===== src/rtl/aes_dec_serial.sv =====
// aes_dec_serial
//   Single-request AES decryption helper for the aes32dsi / aes32dsmi
//   instructions. One source byte is passed through the inverse S-box and,
//   for dsmi, through one column of InvMixColumns. The result is rotated
//   into byte lane bs and XORed into the accumulator.
//   The FSM steps IDLE -> CALC -> DONE. DONE holds the result until the
//   consumer takes it.
//
// Ports
//   clk_i, rst_ni     clock, asynchronous active-low reset
//   valid_i, ready_o  request handshake from the execute stage
//   mix_i             1 = aes32dsmi, 0 = aes32dsi
//   bs_i              byte select within rs2_i
//   rs1_i, rs2_i      accumulator operand, source state column
//   kill_i            flush; abandons any in-flight operation
//   ready_i, valid_o  result handshake toward the ID stage
//   rd_o              result, forced to zero while valid_o is low
module aes_dec_serial #(
  parameter bit LOGIC_GATING = 1'b1
) (
  input  logic        clk_i,
  input  logic        rst_ni,
  input  logic        valid_i,
  output logic        ready_o,
  input  logic        mix_i,
  input  logic [1:0]  bs_i,
  input  logic [31:0] rs1_i,
  input  logic [31:0] rs2_i,
  input  logic        kill_i,
  input  logic        ready_i,
  output logic        valid_o,
  output logic [31:0] rd_o
);

  typedef enum logic [1:0] {
    IDLE = 2'd0,
    CALC = 2'd1,
    DONE = 2'd2
  } state_e;

  state_e      state_q, state_d;
  logic [7:0]  x_q, x_d;
  logic [31:0] rs1_q, rs1_d;
  logic [1:0]  bs_q, bs_d;
  logic        mix_q, mix_d;
  logic [31:0] rd_q, rd_d;

  logic        accept;
  logic        op_load;
  logic [7:0]  src_byte;
  logic [31:0] u;
  logic [31:0] u_rot;

  // GF(2^8) multiply, reduction polynomial 0x11B.
  function automatic logic [7:0] gf_mul(input logic [7:0] a, input logic [7:0] b);
    logic [7:0] r;
    logic [7:0] aa;
    r  = '0;
    aa = a;
    for (int unsigned i = 0; i < 8; i++) begin
      if (b[i]) r = r ^ aa;
      aa = {aa[6:0], 1'b0} ^ (aa[7] ? 8'h1B : 8'h00);
    end
    return r;
  endfunction

  // Multiplicative inverse computed as a^254. The mapping 0 -> 0 falls out
  // naturally.
  function automatic logic [7:0] gf_inv(input logic [7:0] a);
    logic [7:0] p;
    logic [7:0] r;
    p = a;
    r = 8'h01;
    for (int unsigned i = 1; i < 8; i++) begin
      p = gf_mul(p, p);
      r = gf_mul(r, p);
    end
    return r;
  endfunction

  // Inverse S-box computed as the inverse affine map followed by GF
  // inversion. This replaces a 256-entry lookup table.
  function automatic logic [7:0] inv_sbox(input logic [7:0] y);
    logic [7:0] b;
    for (int unsigned i = 0; i < 8; i++) begin
      b[i] = y[(i + 2) % 8] ^ y[(i + 5) % 8] ^ y[(i + 7) % 8];
    end
    b = b ^ 8'h05;
    return gf_inv(b);
  endfunction

  // Handshake and FSM.
  always_comb begin
    ready_o = 1'b0;
    valid_o = 1'b0;
    unique case (state_q)
      IDLE:    ready_o = 1'b1;
      DONE: begin
        ready_o = ready_i;
        valid_o = 1'b1;
      end
      default: ;
    endcase
  end

  assign accept = valid_i && ready_o && !kill_i;

  always_comb begin
    state_d = state_q;
    unique case (state_q)
      IDLE: if (accept) state_d = CALC;
      CALC: state_d = DONE;
      DONE: if (ready_i) state_d = accept ? CALC : IDLE;
      default: state_d = IDLE;
    endcase
    if (kill_i) state_d = IDLE;
  end

  // Operand capture.
  always_comb begin
    unique case (bs_i)
      2'd0: src_byte = rs2_i[7:0];
      2'd1: src_byte = rs2_i[15:8];
      2'd2: src_byte = rs2_i[23:16];
      default: src_byte = rs2_i[31:24];
    endcase
  end

  // Without gating the operand registers follow the inputs whenever the
  // unit is receptive. They still freeze during CALC, so the result
  // remains correct.
  assign op_load = LOGIC_GATING ? accept : ready_o;

  always_comb begin
    x_d   = x_q;
    rs1_d = rs1_q;
    bs_d  = bs_q;
    mix_d = mix_q;
    if (op_load) begin
      x_d   = inv_sbox(src_byte);
      rs1_d = rs1_i;
      bs_d  = bs_i;
      mix_d = mix_i;
    end
  end

  // Result computation.
  always_comb begin
    u = {24'h0, x_q};
    if (mix_q) begin
      u = {gf_mul(x_q, 8'h0B), gf_mul(x_q, 8'h0D),
           gf_mul(x_q, 8'h09), gf_mul(x_q, 8'h0E)};
    end
  end

  always_comb begin
    unique case (bs_q)
      2'd0: u_rot = u;
      2'd1: u_rot = {u[23:0], u[31:24]};
      2'd2: u_rot = {u[15:0], u[31:16]};
      default: u_rot = {u[7:0], u[31:8]};
    endcase
  end

  // rd must stay frozen in DONE. Outside DONE, an ungated build may load
  // it every cycle, because the output masking hides the value anyway.
  always_comb begin
    rd_d = rd_q;
    if (state_q == CALC || (!LOGIC_GATING && state_q != DONE)) begin
      rd_d = rs1_q ^ u_rot;
    end
  end

  assign rd_o = valid_o ? rd_q : '0;

  always_ff @(posedge clk_i or negedge rst_ni) begin
    if (!rst_ni) begin
      state_q <= IDLE;
      x_q     <= '0;
      rs1_q   <= '0;
      bs_q    <= '0;
      mix_q   <= 1'b0;
      rd_q    <= '0;
    end else begin
      state_q <= state_d;
      x_q     <= x_d;
      rs1_q   <= rs1_d;
      bs_q    <= bs_d;
      mix_q   <= mix_d;
      rd_q    <= rd_d;
    end
  end

endmodule


===== config.mk =====
export PLATFORM = asap7
export DESIGN_NAME = aes_dec_serial
export DESIGN_NICKNAME = d
export VERILOG_FILES = /design/src/rtl/aes_dec_serial.sv
export SDC_FILE = /design/constraint.sdc
export NUM_CORES = 1
export LEC_CHECK = 0
export BUFFER_PORTS_ARGS = -buffer_cell BUFx3_ASAP7_75t_R
export CORE_MARGIN = 1.2
export CORE_UTILIZATION = 60
export CORNER = BC
export DETAILED_ROUTE_END_ITERATION = 12
export PLACE_DENSITY = 0.8
export SLEW_MARGIN = 20
export SYNTH_ARGS = -nofsm -noshare
export SYNTH_HDL_FRONTEND = slang
export SYNTH_SLANG_ARGS = --single-unit

===== constraint.sdc =====
# times in ps, capacitances in fF
create_clock -name clk_i -period 2270 [get_ports clk_i]
set_input_delay 340.5 -clock clk_i [delete_from_list [all_inputs] [get_ports clk_i]]
set_output_delay 340.5 -clock clk_i [all_outputs]
set_load 1 [all_outputs]

# Yosys cells after proc, flatten, opt, wreduce, memory -nomap -nowiden

Cells that the tools add are included.

Flip-flop bits (word level): 77
Latch bits: 0
Bits in writable memories: 0
Memory bits (read-only): 0
Bits of input ports: 72
Output and inout port bits: 34
Memories: 0

$add $sub $neg: 0
$mul: 0
Div/mod/pow operators: 0
Order comparisons: 0
Equal/unequal tests: 8
Shifts and indexed selects: 0
Muxes and demuxes: 328
Bitwise operators: 217
Reductions and logical operators: 7

Operator list:

| operator                                             | count |
|---|---|
| two-way mux 8 bit                                    | 216 |
| bitwise XOR 8 bit                                    | 98 |
| bitwise XOR 8 x 5 -> 8 bit                           | 94 |
| two-way mux 5 bit                                    | 95 |
| case mux 32 bit (3 select lines)                     | 1 |
| two-way mux 32 bit                                   | 2 |
| bitwise XOR 32 bit                                   | 1 |
| case mux 8 bit (3 select lines)                      | 1 |
| bitwise XOR 1 bit                                    | 16 |
| two-way mux 2 bit                                    | 4 |
| two-way mux 7 bit                                    | 1 |
| NOT 1 bit                                            | 7 |
| equality test 2 x 1 -> 1 bit (second input constant) | 3 |
| equality test 2 bit (second input constant)          | 3 |
| logical NOT 2 bit                                    | 3 |
| two-way mux 6 bit                                    | 1 |
| inequality test 3 bit (second input constant)        | 2 |
| case mux 2 bit (3 select lines)                      | 1 |
| two-way mux 4 bit                                    | 1 |
| two-way mux 1 bit                                    | 3 |
| two-way mux 3 bit                                    | 1 |
| logical AND 1 bit                                    | 2 |
| NOT 2 bit                                            | 1 |
| case mux 1 bit (2 select lines)                      | 1 |
| other kinds (2)                                      | 2 |

# Depth between registers and ports, before layout

Gate-level depths: netlist (run 1).

Word-level depth: 188
Gate-level depth with buffers: 56
Depth with buffers taken out: 50

# Least setup slack after synthesis (run 1)

OpenSTA, ideal clock, no wires.

Path kind: input port to flip-flop
Start point: input port bs_i[1]
End point: register x_q[4]
Data arrival time: 1622.7 ps
Required time: 2255.3 ps
Path slack: 632.6 ps
Stages on the path: 53
Path buffers: 3
Path through: BUFx6f > INVx8 > BUFx6f > AOI211x1 > OA211x2 > OR3x1 > BUFx4f > OA211x2 > OR3x1 > XOR2x2 > XNOR2x2 > XNOR2x1 > NAND2x1 > NOR3x1 > OR3x1 > NAND3x1 > AO21x1 > XNOR2x1 > (+17 left out) > OA211x2 > OR3x1 > NAND3x1 > AND4x1 > OR3x2 > AND3x1 > XNOR2x1 > XNOR2x1 > XNOR2x2 > XNOR2x2 > XOR2x2 > XOR2x1 > XNOR2x1 > AND2x2 > XNOR2x1 > XNOR2x1 > XNOR2x1 > OA21x2

Word-level cells in the longest chain between the ends: 188
Elaborated cells between the ends (all ways): 517
Classes of those cells: 2 x eq/ne; 315 x mux; 199 x bitwise; 1 x reduce/logical

RTL lines:

| what                                              | RTL line | RTL |
|---|---|---|
| from (decl)                                       | 26       | `input logic [1:0] bs_i,` |
| equality test 2 bit, or another cell as far along | 121      | `unique case (bs_i)` |
| case mux 8 bit (3 select lines) (*)               | 121      |  |
| bitwise XOR 1 bit (2 in series)                   | 86       | `b[i] = y[(i + 2) % 8] ^ y[(i + 5) % 8] ^ y[(i + 7) % 8];` |
| NOT 2 bit (no source line)                        | -        |  |
| two-way mux 8 bit                                 | 61       | `if (b[i]) r = r ^ aa;` |
| two-way mux 8 bit                                 | 139      | `if (op_load) begin` |
| bitwise XOR 8 bit                                 | 61       |  |
| two-way mux 8 bit                                 | 61       |  |
| (+171 left out)                                   | -        |  |
| bitwise XOR 8 bit                                 | 61       |  |
| two-way mux 8 bit                                 | 61       |  |
| two-way mux 8 bit                                 | 139      |  |
| bitwise XOR 8 bit                                 | 61       |  |
| two-way mux 8 bit                                 | 61       |  |
| two-way mux 8 bit                                 | 139      |  |
| bitwise XOR 8 bit                                 | 61       |  |
| two-way mux 8 bit (*)                             | 61       |  |
| to (signal assigned)                              | 179      | `x_q <= '0;` |
| to (signal assigned)                              | 186      | `x_q <= x_d;` |
| to (decl)                                         | 42       | `logic [7:0] x_q, x_d;` |

Mark *: on every way between the ends. The rest lies on a longest branch, timed or not. The select of a mux whose other input is x is not followed.
A chain may end at the register's enable or synchronous reset.

# Worst setup path in the final report (run 1)

Start point: input port bs_i[0]
End point: register x_q[4]

The elaborated chain is that of the path after synthesis.

==> flow_summary.json, run 1 <==
{
  "period_share_pct": 79.1,
  "critPathKind": "in2reg",
  "clk_latency_ps": 42,
  "initial_core_util_pct": 60.7,
  "worst_ep_arrival_time_ps": 1822,
  "start_kind": "input port",
  "grt_pass1_vias": 18800,
  "reg2reg_depth": 9,
  "synthesis.instances": 2334,
  "tightest_slew_ps": 228,
  "critical_path.slowest_cell": "XNOR2x2",
  "wl_mm": 6.38,
  "num_io_pins": 106,
  "detail_route.iter0.violations": 563,
  "hold-path-endpoint": "rd_q[14]$_DFFE_PN0P_",
  "worst-path-buf-inv": 2,
  "final.setup_skew_ps": 3.77,
  "final_util_pct": 63.0,
  "min_delay_path_depth": 2,
  "grt_usage_pct": 12.2,
  "pre_cts_slack_ps": 453,
  "synthFlopType": "DFFASRHQNx1",
  "synth.avg_cell_area_sq_um": 0.129,
  "root_buffer": "BUFx8",
  "vias": 21000,
  "cts_tree": "done",
  "cap_violations": 0,
  "coreArea_sq_um": 494,
  "hold_path.class": "reg2reg",
  "final_common_cell": "XNOR2x2",
  "route.m4.wl_um": 603,
  "ant_nets": 0,
  "path_delay_family": "XOR/XNOR gates",
  "syn_area_sq_um": 300,
  "nNetsFinal": 2496,
  "area_delta_synth_final_pct": 3.64,
  "ys_types": 50,
  "placed_cell_area_sq_um": 308,
  "period_needed_ps": 1795,
  "setup_slack_ps": 475,
  "reg2reg_from": "bs_q[1]$_DFFE_PN0P_",
  "final_area_sq_um": 311,
  "rsz0062_at_grt": "no",
  "ctsHoldBuffers": 0,
  "grt_max_degree": 78,
  "die_area_sq_um": 613,
  "setup_viol": 0,
  "multi_input_area_sq_um": 258,
  "r2r_setup_slack_ps": 1856,
  "ys_seq_area_share_pct": 9.73,
  "m2Wirelength_mm": 2.35,
  "tns_ps": 0,
  "hpwlAfterDp_mm": 5.02,
  "ys_ff_latch": 77,
  "cts_made_buffers": 9,
  "r2r-end": "rd_q[1]$_DFFE_PN0P_",
  "max_freq_ghz": 0.557,
  "cts_resized": 0,
  "drt-wirelength-per-cell_um": 2.46,
  "grt_pass1_wl_mm": 9.93,
  "synth_async_sr_flop_share_pct": 100,
  "clkTransAtPathRegs_ps": 13,
  "cts.sinks": 77,
  "mostFrequentLayoutCells": "XNOR2x2, AND2x2, AO21x1, NOR2x1, NAND2x1",
  "die-height_um": 24.8,
  "viasPerCell": 8.10,
  "clk_path_buf_depth": 2,
  "seq_area_sq_um": 29.2,
  "n_antenna_cell": 0,
  "gp_congestion": 0.602,
  "final_hold_viol_count": 0,
  "htreeDepth": 3,
  "slew_viol_final": 0,
  "drive_above_1_share_pct": 55.9,
  "rows": 82,
  "maxSlewHeadroom_pct": 28.7,
  "cp-end-kind": "flip-flop",
  "wl_m3_mm": 3.35,
  "slowest_delay_ps": 58,
  "post-cts-setup-buffers": 0,
  "firstDrtPassIters": 4,
  "hold_start": "rd_q[14]$_DFFE_PN0P_",
  "drc": 0,
  "io_buffer_count": 105,
  "die_x_um": 24.8,
  "grt.overflow.total": 0,
  "crit_required_ps": 2298,
  "status": "complete, no violations",
  "ys_warn_count": 1,
  "path_max_fanout": 28,
  "fillCellCount": 2431
}
-- registers in the layout, summed over array words and instances, names as in the netlist --
| signal | flops |
|---|---|
| bs_q | 2 |
| mix_q | 1 |
| rd_q | 32 |
| rs1_q | 32 |
| state_q | 2 |
| x_q | 8 |
-- tightest hold or removal path: stages (launching register included) --
cell,delay (ps)
DFFASRHQNx1,44
NAND2x1,8
OA21x2,12
-- routing by layer --
layer	track usage (%)	part of all wire (%)
M4	1.52	9.5
M3	27.0	53
M5	1.23	1.1
M7	0	0
M2	28.9	37
M6	0	0.016
-- synth_stat cells (12+ instances only) --
cell / n / area, sq um
OA211x2: 77 / 8.98
NAND2x1: 132 / 11.5
AOI211x1: 25 / 4.37
XNOR2x2: 545 / 87.4
XOR2x2: 85 / 13.6
AOI21x1: 12 / 1.40
NOR2x1: 162 / 14.2
NOR3x1: 18 / 2.89
OA21x2: 104 / 10.6
DFFASRHQNx1: 77 / 29.2
XNOR2x1: 69 / 12.1
INVx1: 53 / 2.32
AND3x1: 74 / 6.47
BUFx6f: 14 / 2.04
AOI22x1: 17 / 2.48
BUFx2: 71 / 5.18
AO21x1: 194 / 17.0
AND4x1: 15 / 1.53
OR3x1: 67 / 5.86
OR2x2: 15 / 1.31
OAI21x1: 32 / 3.73
AND2x2: 300 / 26.2
AO211x2: 67 / 15.6
-- per-stage QoR --
stage / cells / hold slack [ps]
after floorplan: 2410 / 48.4
after global placement: 2575 / 49.6
after detailed placement: 2575 / 49.7
after CTS: 2591 / 50.2
after global routing: 2593 / 52.0
final: 2593 / 50.4
-- logic make-up after synthesis --
group | after synthesis | share of synthesized area [%]
simple gates | 835 | 25.6
xor+xnor | 700 | 37.8
compound gates | 559 | 22.7
buf+inv | 161 | 4.13
flops | 77 | 9.73
fa+ha+maj | 1 | 0.0438
other cells | 1 | 0.0146
-- layout make-up --
cell class	instances	area share, %
inverters	55	0.826
clock buffers	13	0.755
well taps	164	1.54
multi-input cells	2095	83.1
tie cells	77	1.08
flip-flops and latches	77	9.39
repair buffers	109	3.22
clock inverters	3	0.0891
-- worst max path at each step --
stage,start,end,slack [ps],depth (start not counted)
2_1_floorplan,bs_i[1],x_q[4]$_DFFE_PN0P_,633,53
3_3_place_gp,bs_i[0],x_q[4]$_DFFE_PN0P_,467,51
3_5_place_dp,bs_i[0],x_q[4]$_DFFE_PN0P_,453,51
4_1_cts,bs_i[0],x_q[4]$_DFFE_PN0P_,495,51
5_1_grt,bs_i[0],x_q[4]$_DFFE_PN0P_,449,51
6_report,bs_i[0],x_q[4]$_DFFE_PN0P_,475,51
Power of run 1 is left out: the tool's default activity adds up to more than one toggle a clock period on the data nets, which glitch-free logic cannot reach.
==> run 2: changes to the inputs <==
- clock period: 2270 -> 1720 ps (I/O delays scaled with it)
==> run 2 against run 1 <==
Net effect: worst hold slack worse by 0.10 ps; global-route usage rose by 0.095 points; core utilization about the same; highest routed layer is now M5; sequential cell count unchanged; design area hardly changed; non-clock buffer count is 8 higher; largest cell class unchanged; setup slack worse by 410 ps; critical endpoint unchanged.
==> flow_summary.json, run 2 (synthesis results as in run 1) <==
{
  "post-cts-setup-buffers": 0,
  "vias": 21000,
  "worst-path-buf-inv": 3,
  "holdWs_ps": 50.3,
  "firstDrtPassIters": 4,
  "drive_above_1_share_pct": 56.1,
  "r2r_setup_slack_ps": 1302,
  "grt_usage_pct": 12.3,
  "fillCellCount": 2530,
  "slew_viol_final": 0,
  "tns_ps": 0,
  "grt_max_degree": 78,
  "rows": 82,
  "viasPerCell": 8.06,
  "drt-wirelength-per-cell_um": 2.47,
  "final_hold_viol_count": 0,
  "grt_pass1_vias": 18800,
  "reg.largest.list": "rd_q: 32 flops, rs1_q: 32 flops, x_q: 8 flops",
  "nNetsFinal": 2504,
  "setup_viol": 0,
  "clk_path_buf_depth": 2,
  "worst_ep_arrival_time_ps": 1684,
  "drc": 0,
  "path_max_fanout": 32,
  "final.setup_skew_ps": 4.79,
  "n_antenna_cell": 0,
  "clkTransAtPathRegs_ps": 13,
  "detail_route.iter0.violations": 531,
  "wl_mm": 6.43,
  "io_buffer_count": 105,
  "period_share_pct": 96.2,
  "m2Wirelength_mm": 2.34,
  "wl_m3_mm": 3.35,
  "initial_core_util_pct": 60.7,
  "hpwlAfterDp_mm": 5.09,
  "rsz0062_at_grt": "no",
  "die-height_um": 24.8,
  "crit_required_ps": 1749,
  "seq_area_sq_um": 29.2,
  "root_buffer": "BUFx8",
  "status": "complete, no violations",
  "setup_slack_ps": 64.7,
  "path_delay_family": "XOR/XNOR gates",
  "maxSlewHeadroom_pct": 24.4,
  "ant_nets": 0,
  "max_freq_ghz": 0.604,
  "tightest_slew_ps": 242,
  "final_common_cell": "XNOR2x2",
  "die_x_um": 24.8,
  "gp_congestion": 0.600,
  "start_kind": "input port",
  "coreArea_sq_um": 494,
  "route.m4.wl_um": 642,
  "htreeDepth": 3,
  "area_delta_synth_final_pct": 3.63,
  "multi_input_area_sq_um": 258,
  "mostFrequentLayoutCells": "XNOR2x2, AND2x2, AO21x1, NOR2x1, NAND2x1",
  "cap_violations": 0,
  "cts.sinks": 77,
  "num_io_pins": 106,
  "die_area_sq_um": 613,
  "ctsHoldBuffers": 0,
  "period_needed_ps": 1655,
  "clk_latency_ps": 43,
  "pre_cts_slack_ps": 39.9,
  "cts_resized": 0,
  "critical_path.slowest_cell": "OA211x2",
  "slowest_delay_ps": 45,
  "cp-end-kind": "flip-flop",
  "grt.overflow.total": 0,
  "grt_pass1_wl_mm": 9.96,
  "hold_path.class": "reg2reg",
  "critPathKind": "in2reg",
  "cts_made_buffers": 9,
  "cts_tree": "done"
}
## run 2: metal layers
layer  GRT usage, %  part of all wire, %
M7                0                    0
M2             29.4                   36
M3             27.0                   52
M6                0                    0
M5             1.39                  1.5
M4             1.44                   10
## run 2: final timing paths
check	from	endpoint	cells after the start
hold reg to reg	rd_q[1]$_DFFE_PN0P_	rd_q[1]$_DFFE_PN0P_	2
setup / recovery	bs_i[1]	x_q[4]$_DFFE_PN0P_	52
hold / removal	rd_q[1]$_DFFE_PN0P_	rd_q[1]$_DFFE_PN0P_	2
min in group asynchronous	rst_ni	rs1_q[23]$_DFFE_PN0P_	1
setup reg to reg	bs_q[1]$_DFFE_PN0P_	rd_q[1]$_DFFE_PN0P_	9
max in group asynchronous	rst_ni	x_q[0]$_DFFE_PN0P_	1
## run 2: cell type report
class	count	share of cell area, %
Clock buffer	12	0.643
Clock inverter	4	0.113
Inverter	55	0.826
Multi-Input combinational cell	2095	83.1
Sequential cell	77	9.39
Tap cell	164	1.54
Tie cell	77	1.08
Timing Repair Buffer	117	3.29
## run 2: per-stage QoR
| step | utilization (%) | std cells | cell area, sq um |
|---|---|---|---|
| 2_1_floorplan | - | 2410 | 303 |
| 6_report | 62.9 | 2601 | 311 |
| 3_5_place_dp | 62.5 | 2585 | 308 |
| 5_1_grt | 62.9 | 2601 | 311 |
| 3_3_place_gp | 62.5 | 2585 | 308 |
| 4_1_cts | 62.9 | 2601 | 311 |
## run 2: worst min-delay path: stages, from the launching register on
cell	delay, ps
DFFASRHQNx1	44
NAND2x1	8
OA21x2	12
Power of run 2 is left out for the same reason.
==> run 3: changes to the inputs <==
- CORE_UTILIZATION: 60 -> 58
- PLACE_DENSITY: 0.8 -> 0.81
- clock period: 1720 -> 1330 ps (I/O delays scaled with it)
==> run 3 against run 2 <==
Net effect: design area up 16%; critical path depth up 6; via count up 11%; sequential share of layout area down 1.3 points; first-iteration DRC count down 21%; die area up 3.1%; register-to-register slack worse by 390 ps; the flow now finishes with violations (setup timing); non-clock buffer count up 486; clock skew down 1.5 ps.
==> flow_summary.json, run 3 (synthesis results as in run 1) <==
{
  "ctsHoldBuffers": 0,
  "area_delta_synth_final_pct": 20.0,
  "slew_viol_final": 0,
  "final_hold_viol_count": 0,
  "ant_nets": 0,
  "path_max_fanout": 7,
  "clkTransAtPathRegs_ps": 12,
  "reg2reg_depth": 9,
  "vias": 23300,
  "detail_route.iter0.violations": 417,
  "drt-wirelength-per-cell_um": 2.27,
  "cp-end-kind": "flip-flop",
  "n_antenna_cell": 0,
  "violations": "setup timing",
  "initial_core_util_pct": 59.0,
  "period_needed_ps": 1443,
  "holdWs_ps": 50.2,
  "coreArea_sq_um": 508,
  "final_util_pct": 70.8,
  "io_buffer_count": 105,
  "rows": 83,
  "clk_latency_ps": 42,
  "grt_pass1_vias": 21600,
  "gp_congestion": 0.626,
  "final.setup_skew_ps": 3.28,
  "hpwlAfterDp_mm": 5.66,
  "die_x_um": 25.1,
  "hold_start": "rd_q[22]$_DFFE_PN0P_",
  "maxSlewHeadroom_pct": 31.5,
  "crit_required_ps": 1357,
  "grt_max_degree": 78,
  "grt_usage_pct": 12.9,
  "slowest_delay_ps": 36,
  "pre_cts_slack_ps": -164,
  "min_delay_path_depth": 2,
  "critical_path.slowest_cell": "XNOR2x2",
  "reg.largest.list": "rd_q: 32 flops, rs1_q: 32 flops, x_q: 8 flops",
  "htreeDepth": 3,
  "final_common_cell": "XNOR2x2",
  "critPathKind": "in2reg",
  "die_area_sq_um": 632,
  "grt.overflow.total": 0,
  "root_buffer": "BUFx8",
  "period_share_pct": 109,
  "start_kind": "input port",
  "grt_pass1_wl_mm": 10.9,
  "mostFrequentLayoutCells": "XNOR2x2, BUFx3, AND2x2, AO21x1, NOR2x1",
  "viasPerCell": 7.54,
  "wl_mm": 7.01,
  "clk_path_buf_depth": 2,
  "drc": 0,
  "cap_violations": 0,
  "cts_tree": "done",
  "max_freq_ghz": 0.693,
  "status": "finished, violations left",
  "drive_above_1_share_pct": 64.0,
  "path_common_cell": "XNOR2x1",
  "tns_ps": -831,
  "tightest_slew_ps": 219,
  "firstDrtPassIters": 4,
  "setup_viol": 8,
  "rsz0062_at_grt": "yes",
  "num_io_pins": 106,
  "hold_path.class": "reg2reg",
  "hold-path-endpoint": "rd_q[22]$_DFFE_PN0P_",
  "cts.sinks": 77,
  "reg2reg_from": "bs_q[1]$_DFFE_PN0P_",
  "nNetsFinal": 2993,
  "worst_ep_arrival_time_ps": 1470,
  "die-height_um": 25.1,
  "r2r-end": "rd_q[1]$_DFFE_PN0P_",
  "r2r_setup_slack_ps": 916,
  "setup_slack_ps": -113,
  "cts_made_buffers": 9
}
-- run 3: critical path: cells and delay by family --
family / cells / cell delay (ps)
XOR/XNOR: 22 / 502
buffers and inverters: 8 / 130
AO/OA/AOI/OAI: 14 / 316
AND/OR/NAND/NOR: 14 / 304
-- run 3: layer usage --
layer  up-vias  GRT usage (%)  routed length [um]
M1        8861              -                   -
M2       12900           29.1                2410
M3        1428           29.4                3770
M4          91           1.80                 730
M5           2           1.44                  98
M6           0              0                   0
M7           -              0                   0
-- run 3: area by class of cell --
cell class | instances | area [sq um]
Clock buffer | 14 | 2.41
Inverter | 55 | 2.58
Timing Repair Buffer | 603 | 57.3
Clock inverter | 2 | 0.160
Timing Repair inverter | 2 | 0.146
Tie cell | 77 | 3.37
Tap cell | 166 | 4.84
Multi-Input combinational cell | 2096 | 260
Fill cell | 2285 | 148
Sequential cell | 77 | 29.2
-- run 3: timing repair --
item | 4_1_cts | 5_1_grt
setup buffers | 34 | 10
resized for setup | 38 | 8
pin swaps | 76 | 37
cloned | 5 | 0
setup endpoints to repair | 8 | 8
-- run 3: how the worst max path moves through the flow --
stage / from / end / slack, ps
after floorplan: bs_i[1] / x_q[4]$_DFFE_PN0P_ / -154
after global placement: bs_i[1] / x_q[3]$_DFFE_PN0P_ / -152
after detailed placement: bs_i[1] / x_q[4]$_DFFE_PN0P_ / -164
after CTS: bs_i[1] / x_q[4]$_DFFE_PN0P_ / -96
after global routing: bs_i[1] / x_q[4]$_DFFE_PN0P_ / -130
final: bs_i[1] / x_q[4]$_DFFE_PN0P_ / -113
-- run 3: metrics by stage --
step | instance area (sq um) | cells
floorplan | 304 | 2410
global placement | 350 | 3025
detailed placement | 350 | 3025
CTS | 358 | 3080
global route | 360 | 3092
finish | 360 | 3092
Power of run 3 is left out for the same reason.
